This design was run with modified .lib files in place of the original ASAP7 PDK's. Gate delays, capacitances and power were changed (see the excerpt below), so these are not the results of the original ASAP7. The PDK's .lef, .gds and wire RC files are unchanged.

`config.mk`:
```
export PLATFORM = asap7
export DESIGN_NAME = button_debounce_arbiter
export DESIGN_NICKNAME = d
export VERILOG_FILES = /design/src/rtl/debounce_pkg.sv /design/src/rtl/sync_2ff.sv /design/src/rtl/button_debounce_arbiter.sv
export SDC_FILE = /design/constraint.sdc
export NUM_CORES = 1
export LEC_CHECK = 0
export BC_NLDM_LIB_FILES = /design/modified/asap7sc7p5t_AO_RVT_FF_nldm_211120.lib /design/modified/asap7sc7p5t_INVBUF_RVT_FF_nldm_220122.lib /design/modified/asap7sc7p5t_OA_RVT_FF_nldm_211120.lib /design/modified/asap7sc7p5t_SIMPLE_RVT_FF_nldm_211120.lib /design/modified/asap7sc7p5t_SEQ_RVT_FF_nldm_220123.lib
export BUFFER_PORTS_ARGS = -buffer_cell BUFx2_ASAP7_75t_R
export CAP_MARGIN = 20
export CORE_MARGIN = 1
export CORE_UTILIZATION = 55
export CORNER = BC
export DETAILED_ROUTE_END_ITERATION = 8
export MAX_ROUTING_LAYER = M5
export PLACE_DENSITY_LB_ADDON = 0.15
export SYNTH_ARGS = -nofsm -noshare
export SYNTH_HDL_FRONTEND = slang
export SYNTH_SLANG_ARGS = --single-unit
```
`constraint.sdc`:
```
# times in ps, capacitances in fF
create_clock -name clk -period 860 [get_ports clk]
set_input_delay 86 -clock clk [delete_from_list [all_inputs] [get_ports clk]]
set_output_delay 86 -clock clk [all_outputs]
set_load 1 [all_outputs]
```
`src/rtl/debounce_pkg.sv`:
```
// Shared types and default constants for the button debounce arbiter.
// Optional release-event support is controlled by RELEASE_EVENT_EN in the top.
package debounce_pkg;

    typedef enum logic [1:0] {
        IDLE   = 2'd0,
        SETTLE = 2'd1,
        EMIT   = 2'd2
    } state_t;

    localparam int SETTLE_CYCLES_DEFAULT = 10000;
    localparam int CNT_W_DEFAULT         = 17;

    // Index is sized for the largest supported button count (16).
    typedef struct packed {
        logic [3:0] idx;
        logic       press;
    } evt_t;

endpackage

```
`src/rtl/sync_2ff.sv`:
```
// Single-bit two-flop synchronizer with asynchronous active-low reset.
module sync_2ff (
    input  logic clk,
    input  logic reset_n,
    input  logic d,
    output logic q
);

    logic meta;

    always_ff @(posedge clk or negedge reset_n) begin
        if (!reset_n) begin
            meta <= 1'b0;
            q    <= 1'b0;
        end else begin
            meta <= d;
            q    <= meta;
        end
    end

endmodule

```
`src/rtl/button_debounce_arbiter.sv`:
```
// Debounces N buttons with one shared settle counter granted round-robin.
// Define RELEASE_EVENT_EN to also emit events (evt_press=0) on releases.
module button_debounce_arbiter
    import debounce_pkg::*;
#(
    parameter int N_BUTTONS     = 4,
    parameter int SETTLE_CYCLES = SETTLE_CYCLES_DEFAULT,
    parameter int CNT_W         = CNT_W_DEFAULT,
    parameter int IDX_W         = 2
) (
    input  logic                 clk,
    input  logic                 reset_n,
    input  logic [N_BUTTONS-1:0] buttons,
    output logic                 evt_valid,
    input  logic                 evt_ready,
    output logic [IDX_W-1:0]     evt_idx,
    output logic                 evt_press,
    output logic [N_BUTTONS-1:0] stable,
    output logic                 busy
);

    state_t               state;
    logic [N_BUTTONS-1:0] sync;
    logic [N_BUTTONS-1:0] pend;
    logic [CNT_W-1:0]     counter;
    logic [IDX_W-1:0]     rr_ptr;
    logic [IDX_W-1:0]     cand_idx;
    logic [IDX_W-1:0]     cand_next;
    logic                 cand_lvl;
    logic                 grant_hit;
    logic [IDX_W-1:0]     grant_idx;

    for (genvar g = 0; g < N_BUTTONS; g++) begin : g_sync
        sync_2ff u_sync (
            .clk     (clk),
            .reset_n (reset_n),
            .d       (buttons[g]),
            .q       (sync[g])
        );
    end

    assign pend      = sync ^ stable;
    assign cand_next = (int'(cand_idx) == N_BUTTONS - 1) ? '0 : cand_idx + 1'b1;

    // Scanning downward lets the closest pending index at/after rr_ptr win.
    always_comb begin
        grant_hit = 1'b0;
        grant_idx = '0;
        for (int k = N_BUTTONS - 1; k >= 0; k--) begin
            if (pend[(int'(rr_ptr) + k) % N_BUTTONS]) begin
                grant_hit = 1'b1;
                grant_idx = IDX_W'((int'(rr_ptr) + k) % N_BUTTONS);
            end
        end
    end

    always_ff @(posedge clk or negedge reset_n) begin
        if (!reset_n) begin
            state     <= IDLE;
            counter   <= '0;
            rr_ptr    <= '0;
            cand_idx  <= '0;
            cand_lvl  <= 1'b0;
            stable    <= '0;
            evt_valid <= 1'b0;
            evt_idx   <= '0;
            evt_press <= 1'b0;
            busy      <= 1'b0;
        end else begin
            case (state)
                IDLE: begin
                    if (grant_hit) begin
                        cand_idx <= grant_idx;
                        cand_lvl <= sync[grant_idx];
                        counter  <= '0;
                        state    <= SETTLE;
                        busy     <= 1'b1;
                    end
                end
                SETTLE: begin
                    if (sync[cand_idx] != cand_lvl) begin
                        rr_ptr <= cand_next;
                        state  <= IDLE;
                        busy   <= 1'b0;
                    end else if (counter == CNT_W'(SETTLE_CYCLES - 1)) begin
                        stable[cand_idx] <= cand_lvl;
                        rr_ptr           <= cand_next;
`ifdef RELEASE_EVENT_EN
                        evt_idx   <= cand_idx;
                        evt_press <= cand_lvl;
                        evt_valid <= 1'b1;
                        state     <= EMIT;
`else
                        // Releases commit silently; only presses become events.
                        if (cand_lvl) begin
                            evt_idx   <= cand_idx;
                            evt_press <= 1'b1;
                            evt_valid <= 1'b1;
                            state     <= EMIT;
                        end else begin
                            state <= IDLE;
                            busy  <= 1'b0;
                        end
`endif
                    end else begin
                        counter <= counter + 1'b1;
                    end
                end
                EMIT: begin
                    if (evt_ready) begin
                        evt_valid <= 1'b0;
                        state     <= IDLE;
                        busy      <= 1'b0;
                    end
                end
                default: begin
                    state <= IDLE;
                    busy  <= 1'b0;
                end
            endcase
        end
    end

endmodule

```
`asap7_excerpts/config.mk`:
```
# Excerpt of asap7/config.mk
# A value set with ?= is a default, which the design's own settings replace.
export DONT_USE_CELLS          = *x1p*_ASAP7* *xp*_ASAP7*
export DONT_USE_CELLS          += SDF* ICG*
export IO_PLACER_H             ?= M4
export IO_PLACER_V             ?= M5
export MIN_ROUTING_LAYER       ?= M2
export MIN_CLK_ROUTING_LAYER   ?= M4
export MAX_ROUTING_LAYER       ?= M7
```
`asap7_excerpts/tech.lef`:
```
# Excerpt of asap7/lef/asap7_tech_1x_201209.lef
LAYER M1
  TYPE ROUTING ;
  DIRECTION VERTICAL ;
  PITCH 0.036 ;
  WIDTH 0.018 ;
END M1
LAYER M2
  TYPE ROUTING ;
  DIRECTION HORIZONTAL ;
  WIDTH 0.018 ;
  PITCH 0.045 0.036 ;
END M2
LAYER M3
  TYPE ROUTING ;
  DIRECTION VERTICAL ;
  PITCH 0.036 ;
  WIDTH 0.018 ;
END M3
LAYER M4
  TYPE ROUTING ;
  DIRECTION HORIZONTAL ;
  PITCH 0.048 ;
  WIDTH 0.024 ;
END M4
LAYER M5
  TYPE ROUTING ;
  DIRECTION VERTICAL ;
  PITCH 0.048 ;
  WIDTH 0.024 ;
END M5
LAYER M6
  TYPE ROUTING ;
  DIRECTION HORIZONTAL ;
  PITCH 0.064 ;
  WIDTH 0.032 ;
END M6
LAYER M7
  TYPE ROUTING ;
  DIRECTION VERTICAL ;
  PITCH 0.064 ;
  WIDTH 0.032 ;
  TYPE ROUTING ;
  DIRECTION VERTICAL ;
END M7
# Excerpt of asap7/lef/asap7sc7p5t_28_R_1x_220121a.lef
SITE asap7sc7p5t
  CLASS CORE ;
  SIZE 0.054 BY 0.270 ;
END asap7sc7p5t
```
`asap7_excerpts/setRC.tcl`:
```
# Excerpt of asap7/setRC.tcl
# Resistance in kohm and capacitance in fF, per um of wire. Final timing uses extracted values instead.
set_layer_rc -layer M2 -resistance 4.62311E-02 -capacitance 1.84542E-01
set_layer_rc -layer M3 -resistance 3.63251E-02 -capacitance 1.53955E-01
set_layer_rc -layer M4 -resistance 2.03083E-02 -capacitance 1.89434E-01
set_layer_rc -layer M5 -resistance 1.93005E-02 -capacitance 1.71593E-01
set_layer_rc -layer M6 -resistance 1.18619E-02 -capacitance 1.76146E-01
set_layer_rc -layer M7 -resistance 1.25311E-02 -capacitance 1.47030E-01
set_wire_rc -signal -resistance 3.23151E-02 -capacitance 1.73323E-01
set_wire_rc -clock -resistance 5.13971E-02 -capacitance 1.44549E-01
```
`asap7_excerpts/modified/cells.lib`:
```
/* modified .lib (not the original values) */
/* An excerpt, not the whole library; the values are the modified ones that the flow read. It holds,
   for a selection of cell families, the type with the most total area after synthesis of run 1.
   Some cells of the worst setup path after synthesis of run 1 are included. Delay tables are given
   for some arcs of that path, cut to the rows and columns near its slews and loads. Where several
   tables fit an arc's edges, the slowest sets its delay; tables that set no delay on this path are
   left out. Further tables are examples, with their first few index points only. Units and nominal
   conditions, the same in each file, are given once. Everything else is left out. */
/* /design/modified/asap7sc7p5t_AO_RVT_FF_nldm_211120.lib (modified) */
library (asap7sc7p5t_AO_RVT_FF_nldm_211120) {
  delay_model : table_lookup;
  capacitive_load_unit (1,ff);
  leakage_power_unit : "1pW";
  time_unit : "1ps";
  voltage_unit : "1V";
  nom_voltage : 0.77;
  lu_table_template (delay_template_7x7_x1) {
    variable_1 : input_net_transition;
    variable_2 : total_output_net_capacitance;
  }
  cell (AO21x1_ASAP7_75t_R) {
    area : 0.08748;
    leakage_power () {
      value : 46.7486;
    }
    pin (Y) {
      direction : output;
      function : "(A1 * A2) + (B)";
    }
    pin (A1) {
      direction : input;
      capacitance : 0.601408;
    }
    pin (A2) {
      direction : input;
      capacitance : 0.615148;
    }
    pin (B) {
      direction : input;
      capacitance : 0.615429;
    }
  }
  cell (AO21x2_ASAP7_75t_R) {
    area : 0.10206;
    pin (Y) {
      direction : output;
      function : "(A1 * A2) + (B)";
      timing () {
        related_pin : "A2";
        timing_sense : positive_unate;
        timing_type : combinational;
        cell_fall (delay_template_7x7_x1) {
          index_1 ("10, 20, 40");
          index_2 ("1.44, 2.88, 5.76");
          values ( \
            "26.5501, 30.1847, 36.2424", \
            "31.028, 34.6136, 40.6374", \
            "38.0173, 41.7609, 47.9296" \
          );
        }
      }
    }
    pin (A1) {
      direction : input;
      capacitance : 0.601046;
    }
    pin (A2) {
      direction : input;
      capacitance : 0.616491;
    }
    pin (B) {
      direction : input;
      capacitance : 0.616737;
    }
  }
}
/* /design/modified/asap7sc7p5t_INVBUF_RVT_FF_nldm_220122.lib (modified) */
library (asap7sc7p5t_INVBUF_RVT_FF_nldm_211120) {
  lu_table_template (delay_template_7x7_x1) {
    variable_1 : input_net_transition;
    variable_2 : total_output_net_capacitance;
  }
  cell (BUFx2_ASAP7_75t_R) {
    area : 0.0729;
    leakage_power () {
      value : 63.4944;
    }
    pin (Y) {
      direction : output;
      function : "A";
    }
    pin (A) {
      direction : input;
      capacitance : 0.484715;
    }
  }
  cell (BUFx6f_ASAP7_75t_R) {
    area : 0.1458;
    pin (Y) {
      direction : output;
      function : "A";
      timing () {
        related_pin : "A";
        timing_sense : positive_unate;
        timing_type : combinational;
        cell_fall (delay_template_7x7_x1) {
          index_1 ("20, 40");
          index_2 ("2.88, 5.76");
          values ( \
            "26.4694, 29.1164", \
            "33.5761, 36.3699" \
          );
        }
      }
    }
    pin (A) {
      direction : input;
      capacitance : 1.11985;
    }
  }
  cell (INVx1_ASAP7_75t_R) {
    area : 0.04374;
    leakage_power () {
      value : 14.025;
    }
    pin (Y) {
      direction : output;
      function : "!A";
      timing () {
        related_pin : "A";
        timing_sense : negative_unate;
        timing_type : combinational;
        cell_fall (delay_template_7x7_x1) {
          index_1 ("20, 40, 80");
          index_2 ("0.72, 1.44");
          values ( \
            "13.9154, 18.9996", \
            "17.4864, 24.3412", \
            "21.7034, 30.9017" \
          );
        }
      }
    }
    pin (A) {
      direction : input;
      capacitance : 0.615344;
    }
  }
}
/* /design/modified/asap7sc7p5t_OA_RVT_FF_nldm_211120.lib (modified) */
library (asap7sc7p5t_OA_RVT_FF_nldm_211120) {
  lu_table_template (delay_template_7x7_x1) {
    variable_1 : input_net_transition;
    variable_2 : total_output_net_capacitance;
  }
  power_lut_template (power_template_7x7_x1) {
    variable_1 : input_transition_time;
    variable_2 : total_output_net_capacitance;
  }
  cell (OA211x2_ASAP7_75t_R) {
    area : 0.11664;
    pin (Y) {
      direction : output;
      function : "(A1 * B * C) + (A2 * B * C)";
      timing () {
        related_pin : "C";
        timing_sense : positive_unate;
        timing_type : combinational;
        when : "(A1 * A2 * B)";
        cell_fall (delay_template_7x7_x1) {
          index_1 ("20, 40");
          index_2 ("1.44, 2.88");
          values ( \
            "60.0684, 65.5629", \
            "73.4065, 78.9047" \
          );
        }
      }
    }
    pin (A1) {
      direction : input;
      capacitance : 0.395051;
    }
    pin (A2) {
      direction : input;
      capacitance : 0.416406;
    }
    pin (B) {
      direction : input;
      capacitance : 0.319022;
    }
    pin (C) {
      direction : input;
      capacitance : 0.326501;
    }
  }
  cell (OAI21x1_ASAP7_75t_R) {
    area : 0.11664;
    leakage_power () {
      value : 64.1022;
    }
    pin (Y) {
      direction : output;
      function : "(!A1 * !A2) + (!B)";
      timing () {
        related_pin : "A2";
        timing_sense : negative_unate;
        timing_type : combinational;
        cell_rise (delay_template_7x7_x1) {
          index_1 ("10, 20");
          index_2 ("0.72, 1.44");
          values ( \
            "16.5382, 20.1188", \
            "19.9699, 24.0599" \
          );
        }
      }
      internal_power () {
        related_pin : "B";
        when : "(!A1 * A2)";
        rise_power (power_template_7x7_x1) {
          index_1 ("5, 10, 20");
          index_2 ("0.72, 1.44");
          values ( \
            "0.381081, 0.38845", \
            "0.372253, 0.3767", \
            "0.372359, 0.375733" \
          );
        }
      }
    }
    pin (A1) {
      direction : input;
      capacitance : 0.904623;
    }
    pin (A2) {
      direction : input;
      capacitance : 0.787612;
    }
    pin (B) {
      direction : input;
      capacitance : 1.00659;
    }
  }
}
/* /design/modified/asap7sc7p5t_SIMPLE_RVT_FF_nldm_211120.lib (modified) */
library (asap7sc7p5t_SIMPLE_RVT_FF_nldm_250407) {
  lu_table_template (delay_template_7x7) {
    variable_1 : input_net_transition;
    variable_2 : total_output_net_capacitance;
  }
  power_lut_template (power_template_7x7) {
    variable_1 : input_transition_time;
    variable_2 : total_output_net_capacitance;
  }
  cell (AND2x2_ASAP7_75t_R) {
    area : 0.08748;
    cell_leakage_power : 50.2642;
    leakage_power () {
      value : 50.2642;
    }
    pin (Y) {
      direction : output;
      function : "(A * B)";
      timing () {
        related_pin : "A";
        timing_sense : positive_unate;
        timing_type : combinational;
        cell_rise (delay_template_7x7) {
          index_1 ("5, 10");
          index_2 ("1.44, 2.88");
          values ( \
            "28.0002, 32.7947", \
            "29.8692, 34.6591" \
          );
        }
      }
    }
    pin (A) {
      direction : input;
      capacitance : 0.582493;
    }
    pin (B) {
      direction : input;
      capacitance : 0.594321;
    }
  }
  cell (NAND2x1_ASAP7_75t_R) {
    area : 0.08748;
    cell_leakage_power : 37.9719;
    leakage_power () {
      value : 37.9719;
    }
    pin (Y) {
      direction : output;
      function : "(!A) + (!B)";
      timing () {
        related_pin : "A";
        timing_sense : negative_unate;
        timing_type : combinational;
        cell_rise (delay_template_7x7) {
          index_1 ("5, 10");
          index_2 ("0.72, 1.44");
          values ( \
            "11.012, 13.8552", \
            "13.3395, 16.1996" \
          );
        }
      }
      internal_power () {
        related_pin : "B";
        rise_power (power_template_7x7) {
          index_1 ("5, 10, 20");
          index_2 ("0.72, 1.44, 2.88");
          values ( \
            "0.217553, 0.237856, 0.256433", \
            "0.198421, 0.216036, 0.236525", \
            "0.191658, 0.202196, 0.216333" \
          );
        }
      }
    }
    pin (A) {
      direction : input;
      capacitance : 1.06819;
    }
    pin (B) {
      direction : input;
      capacitance : 1.06974;
    }
  }
  cell (NOR2x1_ASAP7_75t_R) {
    area : 0.08748;
    cell_leakage_power : 27.9825;
    leakage_power () {
      value : 27.9825;
    }
    pin (Y) {
      direction : output;
      function : "(!A * !B)";
      timing () {
        related_pin : "A";
        timing_sense : negative_unate;
        timing_type : combinational;
        cell_rise (delay_template_7x7) {
          index_1 ("5, 10, 20");
          index_2 ("0.72, 1.44");
          values ( \
            "10.228, 13.0756", \
            "12.0652, 15.0037", \
            "14.432, 17.9356" \
          );
        }
      }
    }
    pin (A) {
      direction : input;
      capacitance : 0.926024;
    }
    pin (B) {
      direction : input;
      capacitance : 0.938561;
    }
  }
  cell (OR3x1_ASAP7_75t_R) {
    area : 0.08748;
    cell_leakage_power : 26.9385;
    leakage_power () {
      value : 26.9385;
    }
    pin (Y) {
      direction : output;
      function : "(A) + (B) + (C)";
    }
    pin (A) {
      direction : input;
      capacitance : 0.477197;
    }
    pin (B) {
      direction : input;
      capacitance : 0.447627;
    }
    pin (C) {
      direction : input;
      capacitance : 0.471776;
    }
  }
  cell (OR4x2_ASAP7_75t_R) {
    area : 0.11664;
    pin (Y) {
      direction : output;
      function : "(A) + (B) + (C) + (D)";
      timing () {
        related_pin : "A";
        timing_sense : positive_unate;
        timing_type : combinational;
        cell_fall (delay_template_7x7) {
          index_1 ("10, 20, 40");
          index_2 ("1.44, 2.88");
          values ( \
            "32.7097, 36.413", \
            "35.6566, 39.3493", \
            "42.0146, 45.7148" \
          );
        }
      }
    }
    pin (A) {
      direction : input;
      capacitance : 0.479576;
    }
    pin (B) {
      direction : input;
      capacitance : 0.448198;
    }
    pin (C) {
      direction : input;
      capacitance : 0.446529;
    }
    pin (D) {
      direction : input;
      capacitance : 0.459692;
    }
  }
  cell (TIEHIx1_ASAP7_75t_R) {
    area : 0.04374;
    cell_leakage_power : 0.432423;
    leakage_power () {
      value : 0.432423;
    }
    pin (H) {
      direction : output;
      function : "1";
    }
  }
  cell (XOR2x2_ASAP7_75t_R) {
    area : 0.16038;
    cell_leakage_power : 77.2828;
    leakage_power () {
      value : 77.2828;
    }
    pin (Y) {
      direction : output;
      function : "(A * !B) + (!A * B)";
      timing () {
        related_pin : "A";
        timing_sense : non_unate;
        timing_type : combinational;
        cell_rise (delay_template_7x7) {
          index_1 ("5, 10, 20");
          index_2 ("1.44, 2.88");
          values ( \
            "34.7369, 38.6246", \
            "36.9435, 40.8373", \
            "40.781, 44.6781" \
          );
        }
      }
    }
    pin (A) {
      direction : input;
      capacitance : 0.716995;
    }
    pin (B) {
      direction : input;
      capacitance : 0.778853;
    }
  }
}
/* /design/modified/asap7sc7p5t_SEQ_RVT_FF_nldm_220123.lib (modified) */
library (asap7sc7p5t_SEQ_RVT_FF_nldm_220123) {
  lu_table_template (delay_template_7x7) {
    variable_1 : input_net_transition;
    variable_2 : total_output_net_capacitance;
  }
  power_lut_template (passive_power_template_7x1) {
    variable_1 : input_transition_time;
  }
  cell (DFFASRHQNx1_ASAP7_75t_R) {
    area : 0.37908;
    leakage_power () {
      value : 133.47;
    }
    pin (QN) {
      direction : output;
      function : "IQN";
      timing () {
        related_pin : "CLK";
        timing_sense : non_unate;
        timing_type : rising_edge;
        cell_rise (delay_template_7x7) {
          index_1 ("5, 10");
          index_2 ("2.88, 5.76");
          values ( \
            "76.4039, 92.3726", \
            "78.9251, 94.8905" \
          );
        }
      }
    }
    pin (CLK) {
      direction : input;
      capacitance : 0.407553;
      internal_power () {
        when : "(!D * !RESETN * !SETN * !QN)";
        rise_power (passive_power_template_7x1) {
          index_1 ("5, 10");
          values ( \
            "0.20739, 0.204389" \
          );
        }
      }
    }
    pin (D) {
      direction : input;
      capacitance : 0.504977;
    }
    pin (RESETN) {
      direction : input;
      capacitance : 0.650356;
    }
    pin (SETN) {
      direction : input;
      capacitance : 0.943213;
    }
    ff (IQN,IQNN) {
      clear : "!SETN";
      clocked_on : "CLK";
      next_state : "!D";
      preset : "!RESETN";
    }
  }
}
```
# results with the modified .lib
# The excerpt's cells in the synthesized netlist of run 1
[synth_cells_by_type] cell="DFFASRHQNx1" count=41 area_um2=15.542
[synth_cells_by_type] cell="OAI21x1" count=12 area_um2=1.400
[synth_cells_by_type] cell="NAND2x1" count=15 area_um2=1.312
[synth_cells_by_type] cell="OA211x2" count=10 area_um2=1.166
[synth_cells_by_type] cell="OR3x1" count=13 area_um2=1.137
[synth_cells_by_type] cell="XOR2x2" count=7 area_um2=1.123
[synth_cells_by_type] cell="INVx1" count=25 area_um2=1.094
[synth_cells_by_type] cell="AO21x1" count=12 area_um2=1.050
[synth_cells_by_type] cell="AND2x2" count=10 area_um2=0.875
[synth_cells_by_type] cell="BUFx2" count=11 area_um2=0.802
[synth_cells_by_type] cell="NOR2x1" count=6 area_um2=0.525
[synth_cells_by_type] cell="BUFx6f" count=1 area_um2=0.146
[synth_cells_by_type] cell="OR4x2" count=1 area_um2=0.117
[synth_cells_by_type] cell="AO21x2" count=1 area_um2=0.102
[synth_cells_by_type] cell="TIEHIx1" count=1 area_um2=0.044
[synth_cells_by_type] cell="other types (17)" count=51 area_um2=5.657
[synth_cells_by_type] cell="all cells" count=217 area_um2=32.091

# Cell delays on the worst setup path before layout of run 1
# Ideal clock, no wire load.
[synth_path_start] kind="flip-flop to flip-flop" launch_clock_arrival_ps=0.0
[synth_path_arcs] cell="DFFASRHQNx1" pins="CLK->QN" edge_in_out="rise->rise" input_slew_ps=0.0 fanout=7 output_load_fF=3.62 arc_delay_ps=78.0 out_arrival_ps=78.0
[synth_path_arcs] cell="INVx1" pins="A->Y" edge_in_out="rise->fall" input_slew_ps=52.3 fanout=3 output_load_fF=1.37 arc_delay_ps=25.6 out_arrival_ps=103.6
[synth_path_arcs] cell="OA211x2" pins="C->Y" edge_in_out="fall->fall" input_slew_ps=32.7 fanout=3 output_load_fF=2.03 arc_delay_ps=70.8 out_arrival_ps=174.4
[synth_path_arcs] cell="OA21x2" pins="A1->Y" edge_in_out="fall->fall" input_slew_ps=24.2 fanout=3 output_load_fF=1.79 arc_delay_ps=40.6 out_arrival_ps=215.0
[synth_path_arcs] cell="OR4x2" pins="A->Y" edge_in_out="fall->fall" input_slew_ps=17.6 fanout=4 output_load_fF=2.18 arc_delay_ps=36.8 out_arrival_ps=251.8
[synth_path_arcs] cell="AO21x2" pins="A2->Y" edge_in_out="fall->fall" input_slew_ps=16.0 fanout=4 output_load_fF=3.59 arc_delay_ps=34.3 out_arrival_ps=286.1
[synth_path_arcs] cell="BUFx6f" pins="A->Y" edge_in_out="fall->fall" input_slew_ps=20.4 fanout=10 output_load_fF=5.67 arc_delay_ps=29.2 out_arrival_ps=315.3
[synth_path_arcs] cell="OAI21x1" pins="A2->Y" edge_in_out="fall->rise" input_slew_ps=13.8 fanout=1 output_load_fF=0.32 arc_delay_ps=15.7 out_arrival_ps=331.0
[synth_path_arcs] cell="OA211x2" pins="B->Y" edge_in_out="rise->rise" input_slew_ps=23.9 fanout=1 output_load_fF=0.58 arc_delay_ps=41.5 out_arrival_ps=372.6
[synth_path_arcs] cell="BUFx3" pins="A->Y" edge_in_out="rise->rise" input_slew_ps=14.8 fanout=1 output_load_fF=0.50 arc_delay_ps=21.5 out_arrival_ps=394.0
[synth_path_end] t_arrival_ps=394.0 required_ps=835.6 path_slack_ps=441.6

# results with the modified .lib
==> impl_results.md, run 1 <==
* Status: complete, no violations
* Worst skew pair latency at roughly 64 ps
* ANT nets after route at 0
* Share of layout cells above drive strength 1 at 27.4%
* DRC at 0
* Top routing layer used: M5
* Final global-route overflow total at 0
* Avg Cell Area, Syn at 0.148 um^2
* Post-DP HPWL at between 300 and 400 um
* Switch Pwr at 79.7 uW
* Setup crit start kind: flip-flop
* Clock tree buffer depth at 2
* Total track usage at 9.44%
* Internal power at 82.3 uW
* Max Cap Viol at 0
* Final period utilization at around 53%
* Cell Rows at 27
* Required time of the critical path at between 900 and 1000 ps
* Peak supply drop at 0.00116 V
* Synthesized area at 32.1 um^2
* Die Area at 92.9 um^2
* Total core area at about 55 um^2
* CTS tree: built
* Synth Warn # at 1
* Crit-path max FO at 13
* Post-Route Setup TNS at 0 ps
* Flops & latches, synth at 41
* Final Wtd Congestion at 0.609
* CTS clk-pin slew, worst paths at roughly 43 ps
* Input/output buffers at 15
* Area Growth Syn to Fin at 12.9%
* M4 WL at 35 um
* Lkg Pwr at between 0.009 and 0.01 uW
* Slew HR at 41.5%
* M3 WL post-DR at 258 um
* Die span in y at 9.64 um
* Final nets at 272
* Critical path type: flip-flop to flip-flop
* Sequential-to-total area share from yosys stat at 48.4%
* Main synth FF type: DFFASRHQNx1
* Pins Over Slew Limit at 0
* Clock Tree Root: BUFx2
* Starting density of the core at 58.2%
* WL M2 at 204 um
* Die X at 9.64 um
* Clock share of power at approximately a quarter
* Via density per instance at 6.51
* Switching share of power at 49.2%
* Number of instances in the placed design at 312
* Leading post-synthesis cells by cell area: DFFASRHQNx1 48%, OAI21x1 4.4%, NAND2x1 4.1%
* Setup violators final at 0
* Final Non-Filler Cells at 320
* Unique masters post-synth at 32
* I/O pins at 16
* Class of the worst hold path: input pin to flip-flop
* DRT iter0 DRCs at 24
* RSZ-0062 raised after global routing: false
* Diode count at 0
* Hold buffer count at cts at 0
* H-tree depth at 2
* Pwr Density at 4470 nW/um^2
* Crit. End Element: flip-flop
* Sequential Power Share at 33.6%
* Drt wl/cell at 1.59 um
* DRT Pass-1 Iters at 4
* Count of final hold-check violations at 0
* Clock sinks at 41
* Largest net degree at the start of global routing at 42
* Fillcell total at roughly 310
* Fin crit period at 452 ps
* Worst Path Arrival at around 490 ps
* Drt total wl at 508 um
* Post CTS Setup Buffer Count at 0
* Post-cts sizing count at 0
* Synth top area share at 48.4%
* Synthesized instance count at 217
* Comb pwr share at 42.7%
* Fmax at 2210 MHz
* Yosys top cell by area: DFFASRHQNx1
* Global-route wire length before repair at 840 um
* Final core utilization at 65.7%
* Vias at 2082
* Share of flip-flops with an asynchronous set or reset at 100%
* Tightest Pin Transition at 187 ps
* Fin Clk Skew at 5.69 ps
* Vias in the first global route at 1932
* Clock buffer count from CTS at 5
worst paths after layout:
kind,from,endpoint,slack [ps],depth (start not counted)
max in group asynchronous,reset_n,evt_valid,783,1
min reg2reg,g_sync[1].u_sync.meta,g_sync[1].u_sync.q,52,1
min in group asynchronous,reset_n,counter[9],35,1
min,buttons[3],g_sync[3].u_sync.meta,10,1
max reg2reg,cand_idx[0],counter[8],408,7
max,cand_idx[0],counter[8],408,7
synthesized netlist by cell type, types with 2 or more instances:
master / instances
AO21x1: 12
BUFx3: 2
OR4x1: 4
AOI22x1: 2
OA211x2: 10
AND2x2: 10
AND3x1: 7
AND5x1: 4
XNOR2x2: 2
AOI21x1: 3
OA21x2: 9
AND4x1: 2
OAI21x1: 12
NOR3x1: 2
NOR2x1: 6
OR3x1: 13
INVx1: 25
OR2x2: 8
XOR2x2: 7
DFFASRHQNx1: 41
NAND2x1: 15
BUFx2: 11
worst max-delay path: stages (launching register included):
cell,delay [ps]
DFFASRHQNx1,99
INVx1,29
OA211x2,75
OA21x2,42
OR4x2,51
AO21x2,54
XOR2x2,48
AND2x2,29
routing by layer:
metal  GRT usage [%]  vias to the layer above
M1                 -                      785
M2              16.9                     1197
M3              14.6                       85
M4              1.77                       15
M5              2.08                        0
M6                 -                        0
M7                 -                        -
state kept, by name, indices dropped and copies added (netlist names):
signal	count
g_sync.u_sync.q	4
cand_idx	2
stable	4
evt_idx	2
g_sync.u_sync.meta	4
cand_lvl	1
evt_valid	1
rr_ptr	2
evt_press	1
state	2
busy	1
counter	17
cell families (layout without fill, tap and decap cells):
| group | count (synthesis) | after routing | share of synthesized area [%] |
|---|---|---|---|
| and+or+nand+nor | 75 | 75 | 22.6 |
| AOI/OAI and AO/OA | 51 | 51 | 17.3 |
| DFF | 41 | 41 | 48.4 |
| buffers and inverters | 40 | 49 | 7.09 |
| xor gates and xnor gates | 9 | 9 | 4.50 |
| other | 1 | 41 | 0.136 |
placed cells by master, fill, tap and decap left out, types with 4 or more instances in the layout:
master       instances
AND2x2              10
AND3x1               7
AND5x1               4
AO21x1              12
BUFx2               20
DFFASRHQNx1         41
INVx1               25
NAND2x1             15
NOR2x1               6
OA211x2             10
OA21x2               9
OAI21x1             12
OR2x2                8
OR3x1               13
OR4x1                4
TIEHIx1             41
XOR2x2               7
stage by stage:
stage          worst slack (ps)  total power [uW]  cell area, um^2  hold WS (ps)
2_1_floorplan               442               117             33.8          54.1
3_3_place_gp                430               123             35.4          54.4
3_5_place_dp                425               124             35.4          54.6
4_1_cts                     412               162             36.2          8.39
5_1_grt                     399               169             36.2          4.37
6_report                    408               162             36.2          9.87
layout make-up:
cell class / count / area [um^2] / share of cell area (%)
repair buffers: 15 / 1.09 / 3.02
well taps: 54 / 1.57 / 4.35
multi-input cells: 135 / 14.2 / 39.3
inverters: 26 / 1.15 / 3.18
clock buffers: 6 / 0.685 / 1.89
tie cells: 41 / 1.79 / 4.95
flip-flops and latches: 41 / 15.5 / 42.9
clock inverters: 2 / 0.160 / 0.443
power groups by stage:
stage | Sequential [uW] | Clock, uW | Combinational (uW)
floorplan | 46.5 | 0 | 70.8
finish | 54.5 | 38.3 | 69.2
global route | 55.3 | 40.6 | 72.9
detailed placement | 55.3 | 0 | 68.4
CTS | 54.4 | 38.8 | 68.8
global placement | 55.1 | 0 | 67.7
Power figures use the tool's default switching activity.
==> run 2, diff against run 1 <==
- CORE_UTILIZATION: 55 -> 54
- clock period: 860 -> 390 ps (I/O delays scaled with it)
# results with the modified .lib
==> impl_results.md, run 2 (same netlist as run 1, synthesis figures left out) <==
* Status: complete, no violations
* Slowest-stage cell, CP: DFFASRHQNx1
* Cell area after placement at 37.5 um^2
* CTS tree: built
* Fin crit period at 389 ps
* I/O pins at 16
* Top reg by flops: counter
* Share of layout cells above drive strength 1 at 37.3%
* Finished layout cell area at about 40 um^2
* Required time of the critical path at 432 ps
* Drt total wl at 528 um
* Final Wtd Congestion at roughly 0.57
* Crit. End Element: flip-flop
* Vias in the first global route at 1989
* Count of final hold-check violations at 0
* Worst Path Arrival at 431 ps
* Crit-path max FO at 6
* Die Area at 94.2 um^2
* Max reg flops at 17
* Tightest Pin Transition at 172 ps
* Critical Path, Cell by Cell: INVx2 > OA211x2 > OA21x2 > OR4x2 > BUFx6f > OR2x2 > XOR2x2 > AND2x2
* ANT nets after route at 0
* Global-route wire length before repair at 887 um
* Final global-route overflow total at 0
* H-tree depth at 2
* Post-DP HPWL at 386 um
* Setup crit start kind: flip-flop
* RSZ-0062 raised after global routing: true
* Class of the worst hold path: input pin to flip-flop
* Clock sinks at 41
* CP peak stage delay at 87 ps
* Drt wl/cell at 1.45 um
* Tot Pwr at 395 uW
* Input/output buffers at 15
* Setup violators final at 0
* Diode count at 0
* Vias at approximately 2200
* Largest net degree at the start of global routing at 42
* Worst skew pair latency at 64 ps
* Final Non-Filler Cells at 364
* Clock tree buffer depth at 2
* Critical path type: flip-flop to flip-flop
* Post-Route Setup TNS at 0 ps
* Clock buffer count from CTS at 5
* Pwr Density at around 9900 nW/um^2
* DRT iter0 DRCs at 23
* Slew HR at 46.3%
* Total core area at 58.0 um^2
* Via density per instance at 6.01
* Die X at just under 10 um
* DRC at 0
* Max Cap Viol at 0
* Fmax at 2570 MHz
* Area Growth Syn to Fin at 24.3%
* Die span in y at 9.71 um
* Clock Tree Root: BUFx2
* Lkg Pwr at around 0.013 uW
* Final nets at approximately 310
* Post-cts sizing count at 0
* Starting density of the core at 55.4%
* Final period utilization at 99.9%
* DRT Pass-1 Iters at 3
* Cell Rows at 28
* Total track usage at just over 9%
* Fin Clk Skew at 6.11 ps
* Peak supply drop at approximately 0.0024 V
* CTS clk-pin slew, worst paths at 43 ps
* Most frequent cells in the layout: 41 x DFFASRHQNx1, 41 x TIEHIx1, 30 x BUFx2, 30 x BUFx3, 24 x INVx1
* Number of instances in the placed design at 337
* Pins Over Slew Limit at 0
[run 2: stage by stage]
stage          hold slack, ps  setup WS [ps]  utilization, %
2_1_floorplan            11.1          -16.1               -
3_3_place_gp             40.5           7.72            64.7
3_5_place_dp             40.6           6.47            64.7
4_1_cts                  2.97           1.26            68.2
5_1_grt                 0.314          -5.96            68.8
6_report                 4.30          0.537            68.8
[run 2: what timing repair did]
item	in CTS	in global routing
pin swaps	0	5
hold buffers	10	0
setup buffers	4	4
hold endpoints to repair	46	0
gates cloned	1	0
endpoints found under the setup margin	3	8
[run 2: routing by layer]
layer | track usage [%] | vias up | wire length (um)
M2 | 17.9 | 1196 | 214
M1 | - | 871 | -
M4 | 1.90 | 13 | 53
M5 | 1.85 | 0 | 10
M7 | - | - | 0
M3 | 13.3 | 109 | 249
M6 | - | 0 | 0
[run 2: final timing paths]
kind | startpoint | end | slack, ps | cells after the start
max | cand_idx[0] | counter[4] | 0.5 | 8
min | buttons[2] | g_sync[2].u_sync.meta | 4 | 3
max reg2reg | cand_idx[0] | counter[4] | 0.5 | 8
min reg2reg | g_sync[3].u_sync.meta | g_sync[3].u_sync.q | 53 | 1
max in group asynchronous | reset_n | state[1] | 342 | 2
min in group asynchronous | reset_n | counter[3] | 7 | 2
[run 2: power by group]
part,internal (uW),total [uW],switching (uW)
logic,89.4,200,111
clock network,34.9,83.6,48.7
registers,87.1,112,24.7
[run 2: worst max-delay path: cells and delay by family (launching register included)]
family | cells | cell delay (ps)
DFF | 1 | 87
and+or+nand+nor | 3 | 90
AOI/OAI and AO/OA | 2 | 107
buffers and inverters | 2 | 47
xor gates and xnor gates | 1 | 35
[run 2: area by class of cell]
class	instances	area [um^2]
fill	318	18.1
sequential	41	15.5
multi-input combinational	136	14.3
timing repair buffer	56	4.59
tie	41	1.79
tap	56	1.63
inverter	26	1.17
clock buffer	6	0.685
clock inverter	2	0.160
